==> config.mk <==
export PLATFORM = ihp-sg13g2
export DESIGN_NAME = wasm_stack_core
export DESIGN_NICKNAME = d
export VERILOG_FILES = /design/src/rtl/wasm_stack_core.sv
export SDC_FILE = /design/constraint.sdc
export NUM_CORES = 2
export LEC_CHECK = 0
export BUFFER_PORTS_ARGS = -buffer_cell sg13g2_buf_2
export CORE_ASPECT_RATIO = 2
export CORE_MARGIN = 25
export CORE_UTILIZATION = 65
export CTS_CLUSTER_DIAMETER = 200
export DETAILED_ROUTE_END_ITERATION = 10
export PLACE_DENSITY_LB_ADDON = 0.05
export SETUP_SLACK_MARGIN = 0.1
export SYNTH_ARGS = -nofsm -noshare
export SYNTH_HDL_FRONTEND = slang
export SYNTH_SLANG_ARGS = --single-unit
==> constraint.sdc <==
create_clock -name clk -period 6.5 [get_ports clk]
set_input_delay 1.3 -clock clk [delete_from_list [all_inputs] [get_ports clk]]
set_output_delay 1.3 -clock clk [all_outputs]
set_load 0.03 [all_outputs]
==> src/rtl/wasm_stack_core.sv <==
// ---------------------------------------------------------------------------
// wasm_stack_core
//   Single-issue WASM fetch/execute core. The operand stack and the call
//   stack live in internal register arrays, so the byte-wide memory port is
//   used only for opcode and immediate fetch. Immediates are signed/unsigned
//   LEB128. Calls resolve their target through an external combinational
//   function table.
//
// Ports
//   clk, rst_n        clock (rising edge), async active-low reset
//   start, start_pc   one-cycle start pulse and entry address (idle states only)
//   mem_addr          byte read address (the pc)
//   mem_rd_en         read request, held with a stable address until mem_ready
//   mem_rdata         read data, valid with mem_ready
//   mem_ready         one-cycle read completion
//   func_idx          function index (driven by call in EXEC, held otherwise)
//   func_addr         combinational function-table result for func_idx
//   busy/halted/trapped  status; trap_code gives the trap reason
//   tos, sp           top of operand stack (0 when empty) and its occupancy
// ---------------------------------------------------------------------------
module wasm_stack_core #(
    parameter int DATA_W     = 32,
    parameter int ADDR_W     = 32,
    parameter int OP_DEPTH   = 16,
    parameter int CALL_DEPTH = 8,
    parameter int FIDX_W     = 8
) (
    input  logic                            clk,
    input  logic                            rst_n,
    input  logic                            start,
    input  logic [ADDR_W-1:0]               start_pc,
    output logic [ADDR_W-1:0]               mem_addr,
    output logic                            mem_rd_en,
    input  logic [7:0]                      mem_rdata,
    input  logic                            mem_ready,
    output logic [FIDX_W-1:0]               func_idx,
    input  logic [ADDR_W-1:0]               func_addr,
    output logic                            busy,
    output logic                            halted,
    output logic                            trapped,
    output logic [2:0]                      trap_code,
    output logic [DATA_W-1:0]               tos,
    output logic [$clog2(OP_DEPTH+1)-1:0]   sp
);

    localparam int SP_W  = $clog2(OP_DEPTH + 1);
    localparam int OPI_W = $clog2(OP_DEPTH);
    localparam int CSP_W = $clog2(CALL_DEPTH + 1);
    localparam int CSI_W = $clog2(CALL_DEPTH);

    localparam logic [SP_W-1:0]  SP_FULL = SP_W'(OP_DEPTH);
    localparam logic [CSP_W-1:0] CS_FULL = CSP_W'(CALL_DEPTH);

    localparam logic [7:0] OP_UNREACH = 8'h00;
    localparam logic [7:0] OP_NOP     = 8'h01;
    localparam logic [7:0] OP_END     = 8'h0B;
    localparam logic [7:0] OP_CALL    = 8'h10;
    localparam logic [7:0] OP_DROP    = 8'h1A;
    localparam logic [7:0] OP_LGET    = 8'h20;
    localparam logic [7:0] OP_LSET    = 8'h21;
    localparam logic [7:0] OP_CONST   = 8'h41;
    localparam logic [7:0] OP_ADD     = 8'h6A;
    localparam logic [7:0] OP_SUB     = 8'h6B;
    localparam logic [7:0] OP_MUL     = 8'h6C;

    typedef enum logic [2:0] {
        S_IDLE, S_FETCH, S_IMM, S_EXEC, S_HALT, S_TRAP
    } state_t;

    state_t              state, state_nx;
    logic [2:0]          trap_nx;

    logic                rd_en;
    logic [ADDR_W-1:0]   pc;
    logic [7:0]          opcode;
    logic [31:0]         imm, imm_nx;
    logic [2:0]          imm_cnt;
    logic [CSP_W-1:0]    csp;
    logic [FIDX_W-1:0]   fidx_q;

    logic [DATA_W-1:0]   ops  [OP_DEPTH];
    logic [ADDR_W-1:0]   cstk [CALL_DEPTH];

    logic                byte_ok, idle_like, accept;
    logic                has_imm_b, plain_b;
    logic                sp_lt2, cs_empty, exec_ok;
    logic [SP_W-1:0]     sp_m1, sp_m2;
    logic [CSP_W-1:0]    csp_m1;
    logic [31:0]         alu_a, alu_b, alu_r;
    logic                push_we, alu_we, call_we;

    assign mem_addr  = pc;
    assign mem_rd_en = rd_en;

    // A byte is consumed only while a request is outstanding.
    assign byte_ok   = rd_en & mem_ready;
    assign idle_like = (state == S_IDLE) | (state == S_HALT) | (state == S_TRAP);
    assign accept    = idle_like & start;

    assign has_imm_b = (mem_rdata == OP_CALL) | (mem_rdata == OP_CONST) |
                       (mem_rdata == OP_LGET) | (mem_rdata == OP_LSET);
    assign plain_b   = (mem_rdata == OP_UNREACH) | (mem_rdata == OP_NOP) |
                       (mem_rdata == OP_DROP) | (mem_rdata == OP_ADD) |
                       (mem_rdata == OP_SUB) | (mem_rdata == OP_MUL) |
                       (mem_rdata == OP_END);

    assign sp_m1    = sp - SP_W'(1);
    assign sp_m2    = sp - SP_W'(2);
    assign csp_m1   = csp - CSP_W'(1);
    assign sp_lt2   = sp < SP_W'(2);
    assign cs_empty = csp == '0;

    assign tos = (sp == '0) ? '0 : ops[sp_m1[OPI_W-1:0]];

    // LEB128 accumulation. For i32.const the final byte's bit 6 is the sign;
    // a full five-byte encoding already covers all 32 bits, so no fill there.
    always_comb begin
        imm_nx = imm | ({25'd0, mem_rdata[6:0]} << ({29'd0, imm_cnt} * 32'd7));
        if (opcode == OP_CONST && !mem_rdata[7] && mem_rdata[6] && imm_cnt < 3'd4)
            imm_nx = imm_nx | (32'hFFFF_FFFF << (({29'd0, imm_cnt} + 32'd1) * 32'd7));
    end

    // i32 ALU: a is the second entry, b the top.
    assign alu_a = ops[sp_m2[OPI_W-1:0]][31:0];
    assign alu_b = tos[31:0];
    always_comb begin
        case (opcode)
            OP_SUB:  alu_r = alu_a - alu_b;
            OP_MUL:  alu_r = alu_a * alu_b;
            default: alu_r = alu_a + alu_b;
        endcase
    end

    // ---------------- FSM: state register ----------------
    always_ff @(posedge clk or negedge rst_n) begin
        if (!rst_n) state <= S_IDLE;
        else        state <= state_nx;
    end

    // ---------------- FSM: next state ----------------
    always_comb begin
        state_nx = state;
        trap_nx  = 3'd0;
        case (state)
            S_IDLE, S_HALT, S_TRAP: if (start) state_nx = S_FETCH;
            S_FETCH: if (byte_ok) begin
                if (has_imm_b)    state_nx = S_IMM;
                else if (plain_b) state_nx = S_EXEC;
                else begin        state_nx = S_TRAP; trap_nx = 3'd5; end
            end
            S_IMM: if (byte_ok) begin
                if (!mem_rdata[7])        state_nx = S_EXEC;
                else if (imm_cnt == 3'd4) begin state_nx = S_TRAP; trap_nx = 3'd6; end
            end
            S_EXEC: begin
                state_nx = S_FETCH;
                case (opcode)
                    OP_UNREACH: begin state_nx = S_TRAP; trap_nx = 3'd1; end
                    OP_CONST:   if (sp == SP_FULL) begin state_nx = S_TRAP; trap_nx = 3'd2; end
                    OP_DROP:    if (sp == '0) begin state_nx = S_TRAP; trap_nx = 3'd3; end
                    OP_ADD, OP_SUB, OP_MUL:
                                if (sp_lt2) begin state_nx = S_TRAP; trap_nx = 3'd3; end
                    OP_CALL:    if (csp == CS_FULL) begin state_nx = S_TRAP; trap_nx = 3'd4; end
                    OP_END:     if (cs_empty) state_nx = S_HALT;
                    OP_LGET, OP_LSET: begin state_nx = S_TRAP; trap_nx = 3'd5; end
                    default: ;
                endcase
            end
            default: state_nx = S_IDLE;
        endcase
    end

    // ---------------- FSM: outputs ----------------
    always_comb begin
        busy     = !idle_like;
        halted   = state == S_HALT;
        trapped  = state == S_TRAP;
        func_idx = fidx_q;
        if (state == S_EXEC && opcode == OP_CALL) func_idx = imm[FIDX_W-1:0];
    end

    // EXEC that does not trap commits its stack/pc effects.
    assign exec_ok = (state == S_EXEC) && (state_nx != S_TRAP);
    assign push_we = exec_ok && opcode == OP_CONST;
    assign alu_we  = exec_ok && (opcode == OP_ADD || opcode == OP_SUB || opcode == OP_MUL);
    assign call_we = exec_ok && opcode == OP_CALL;

    // ---------------- datapath / control registers ----------------
    always_ff @(posedge clk or negedge rst_n) begin
        if (!rst_n) begin
            rd_en     <= 1'b0;
            pc        <= '0;
            opcode    <= '0;
            imm       <= '0;
            imm_cnt   <= '0;
            sp        <= '0;
            csp       <= '0;
            trap_code <= '0;
            fidx_q    <= '0;
        end else begin
            fidx_q <= func_idx;
            if (accept) begin
                pc        <= start_pc;
                sp        <= '0;
                csp       <= '0;
                trap_code <= '0;
                rd_en     <= 1'b0;
            end
            if (state_nx == S_TRAP && state != S_TRAP) trap_code <= trap_nx;
            case (state)
                S_FETCH, S_IMM: begin
                    if (byte_ok) begin
                        // The byte is consumed even when it leads to a trap.
                        rd_en <= 1'b0;
                        pc    <= pc + ADDR_W'(1);
                        if (state == S_FETCH) begin
                            opcode  <= mem_rdata;
                            imm     <= '0;
                            imm_cnt <= '0;
                        end else begin
                            imm     <= imm_nx;
                            imm_cnt <= imm_cnt + 3'd1;
                        end
                    end else if (!rd_en) begin
                        rd_en <= 1'b1;
                    end
                end
                S_EXEC: if (exec_ok) begin
                    case (opcode)
                        OP_CONST: sp <= sp + SP_W'(1);
                        OP_DROP, OP_ADD, OP_SUB, OP_MUL: sp <= sp_m1;
                        OP_CALL: begin
                            csp <= csp + CSP_W'(1);
                            pc  <= func_addr;
                        end
                        OP_END: if (!cs_empty) begin
                            csp <= csp_m1;
                            pc  <= cstk[csp_m1[CSI_W-1:0]];
                        end
                        default: ;
                    endcase
                end
                default: ;
            endcase
        end
    end

    // Stack storage needs no reset: occupancy counters define validity.
    always_ff @(posedge clk) begin
        if (push_we) ops[sp[OPI_W-1:0]]    <= DATA_W'(imm);
        if (alu_we)  ops[sp_m2[OPI_W-1:0]] <= DATA_W'(alu_r);
        if (call_we) cstk[csp[CSI_W-1:0]]  <= pc;
    end

endmodule

==> impl_metrics.tcl <==
set metrics [dict create \
    grt_pass1_wl_um 502000 \
    grt_max_degree 17 \
    die_x_um 369 \
    via_per_inst 6.95 \
    hold_class "reg2reg" \
    antenna_found_initial 1 \
    via_count 70300 \
    seq_area_um2 42500 \
    critPathArrivalTime_ns 7.03 \
    root_buffer "buf_16" \
    grt_pass1_vias 62800 \
    slowest_delay_ns 0.30 \
    gp_congestion 0.565 \
    fin_worst_skew_ns 0.0218 \
    syn_area_um2 132000 \
    drv_fanout 1 \
    p_total_mw 16.2 \
    cts.sinks 867 \
    port_buffers 159 \
    multiInputGateArea_um2 77700 \
    yosysWarnings 1 \
    setup_tns_ns -22.83 \
    post-synth-top-area-fraction_pct 32.1 \
    switchingPower_mw 4.02 \
    cp-end-kind "flop" \
    relSlewSlack_pct 59.7 \
    crit_top_cell "buf_1" \
    clkLatencyLatePin_ns 0.36 \
    synthDistinctLibCells 43 \
    ir_worst_vdd_mv 4.97 \
    sw_frac_of_total_pct 24.8 \
    routedWlPerCell_um 34.7 \
    route.metal4.wl_um 62400 \
    synth-seq-cells 867 \
    fin_crit_sh_pct 105 \
    ant_nets 0 \
    syn_area_per_cell_um2 15.3 \
    num_rows 168 \
    post-route-drc-count 0 \
    internal_power_mw 12.2 \
    yosysTopAreaCell "dfrbpq_1" \
    yosysMostFrequentCell "nand2_1" \
    hold_depth 2 \
    cp_data_required_time_ns 6.72 \
    first_pass_iters 6 \
    status "complete, but fails checks" \
    synth_cells 8663 \
    wl_metal3_um 113000 \
    finish.net_count 10200 \
    setup_viol 124 \
    slew_viol_final 0 \
    path_class "reg2reg" \
    p_seq_share_pct 46.7 \
    reg2regPathDepth 54 \
    cp-start-kind "flop" \
    tap_cells 0 \
    start_util_pct 65.5 \
    wl_metal2_um 176000 \
    total_leakage_power_nw 4290 \
    antenna_cells 0 \
    first_iter_violations 7038 \
    share_comb_of_total_power_pct 25.4 \
    cts_tree "built" \
    hpwlAfterDp_um 289000 \
    slowest_stage "o21ai_1" \
    fmax_mhz 147 \
    die_h_um 688 \
    setup_ws_ns -0.307 \
    clk_path_buf_depth 3 \
    maxCapViolCount 0 \
    dieArea_um2 254000 \
    filler_cell_count 9483 \
    ios 160 \
    final_hold_viol_count 0 \
    worst_pin_slew_ns 1.01 \
    area_delta_synth_final_pct 10.6 \
    synthTopCellsByArea "dfrbpq_1, xnor2_1, mux2_1" \
    cp_max_fo 8 \
    power_density_nw_per_um2 111 \
    grt-ovfl-total 0 \
    routed_wl_um 351000 \
    clk_pin_slew_ns 0.03 \
    layout-drive-gt1-share_pct 7.45 \
    grt_usage_pct 17.3 \
    numCtsBuffers 126 \
    rsz0062_at_grt "true" \
    yosysSeqAreaShare_pct 32.1 \
    cts_hold_buf 0 \
    violations "max-fanout violations, negative setup slack" \
    cts_max_level 4 \
    core_um2 202000 \
    synth_common_cells "nand2_1, o21ai_1, dfrbpq_1" \
    power_frac_clock_pct 27.8 \
    period_minus_slack_ns 6.81 \
    synth-main-ff-cell "dfrbpq_1" \
]
[state kept, by name, indices dropped and copies added (netlist names), 4 cells and up]
signal,flops
csp,4
sp,5
imm,32
ops,512
mem_addr,32
fidx_q,8
cstk,256
opcode,8
[power groups by stage]
stage,Combinational (mW),Clock [mW],Sequential (mW)
global placement,3.85,0,7.64
detailed placement,3.92,0,7.65
CTS,4.02,4.50,7.59
finish,4.13,4.52,7.59
global route,4.38,4.67,7.61
floorplan,3.10,0,7.63
[worst max-delay path, delay by kind of cell, from the launching register on]
kind	cells	cell delay, ns
buffers and inverters	28	2.61
muxes	2	0.43
DFF	1	0.29
xor gates and xnor gates	4	0.46
AOI/OAI and AO/OA	15	2.34
and+or+nand+nor	5	0.51
[layer usage]
metal	up-vias	GRT usage (%)	share of wire, %
Metal2	32500	47.3	50
Metal4	83	6.23	18
Metal5	-	0	0.12
Metal1	32600	-	-
Metal3	5142	19.4	32
[cells in the final DEF, fill, tap and decap left out, types with 133 or more instances in the layout]
| master | count |
|---|---|
| xor2_1 | 206 |
| a21oi_1 | 448 |
| buf_1 | 1150 |
| nand2_1 | 983 |
| tiehi | 768 |
| nor2_1 | 798 |
| buf_2 | 325 |
| mux4_1 | 257 |
| a22oi_1 | 183 |
| dfrbpq_1 | 864 |
| mux2_1 | 584 |
| nand2b_1 | 184 |
| a21o_1 | 191 |
| o21ai_1 | 876 |
| buf_16 | 133 |
| nand3_1 | 162 |
| inv_1 | 152 |
| xnor2_1 | 795 |
[cell type report]
cell class	instances	area share (%)
Timing Repair Buffer	1597	9.42
Clock buffer	130	4.03
Sequential cell	867	29.0
Multi-Input combinational cell	6587	53.1
Tie cell	768	3.81
Inverter	164	0.632
[cell families after synthesis]
kind of cell	share of synthesized area (%)
buffers and inverters	9.35
other	0.00549
AOI/OAI and AO/OA	13.8
DFF	32.1
xor gates and xnor gates	11.0
muxes	15.5
and+or+nand+nor	18.3
[timing repair]
item                                    in CTS  in global routing
endpoints found under the setup margin     176                224
gates resized for setup                    106                 55
pin swaps                                   92                 65
setup buffers                              125                 42
[worst paths after layout]
check / slack (ns) / end / start
max in group asynchronous: 4.19 / mem_addr[26]$_DFF_PN0_ / rst_n
worst min register to register: 0.28 / cstk[3][10]$_DFFE_PP_ / cstk[3][10]$_DFFE_PP_
worst max register to register: -0.31 / ops[3][30]$_DFFE_PP_ / sp[0]$_DFF_PN0_
worst max-delay path: -0.31 / ops[3][30]$_DFFE_PP_ / sp[0]$_DFF_PN0_
min in group asynchronous: 1.19 / imm[12]$_DFFE_PN0P_ / rst_n
worst min-delay path: 0.28 / cstk[3][10]$_DFFE_PP_ / cstk[3][10]$_DFFE_PP_
[stage by stage]
step | setup slack, ns | hold WS [ns] | cell area (um2) | instances | util, %
floorplan | 1.15 | 0.261 | 138000 | 9430 | -
global placement | -0.650 | 0.271 | 138000 | 9816 | 68.5
detailed placement | -0.725 | 0.277 | 138000 | 9816 | 68.5
CTS | -0.105 | 0.284 | 146000 | 10100 | 72.2
global route | -0.602 | 0.287 | 146000 | 10100 | 72.4
finish | -0.307 | 0.280 | 146000 | 10100 | 72.4
No activity file was read; power rests on OpenSTA's default activity.
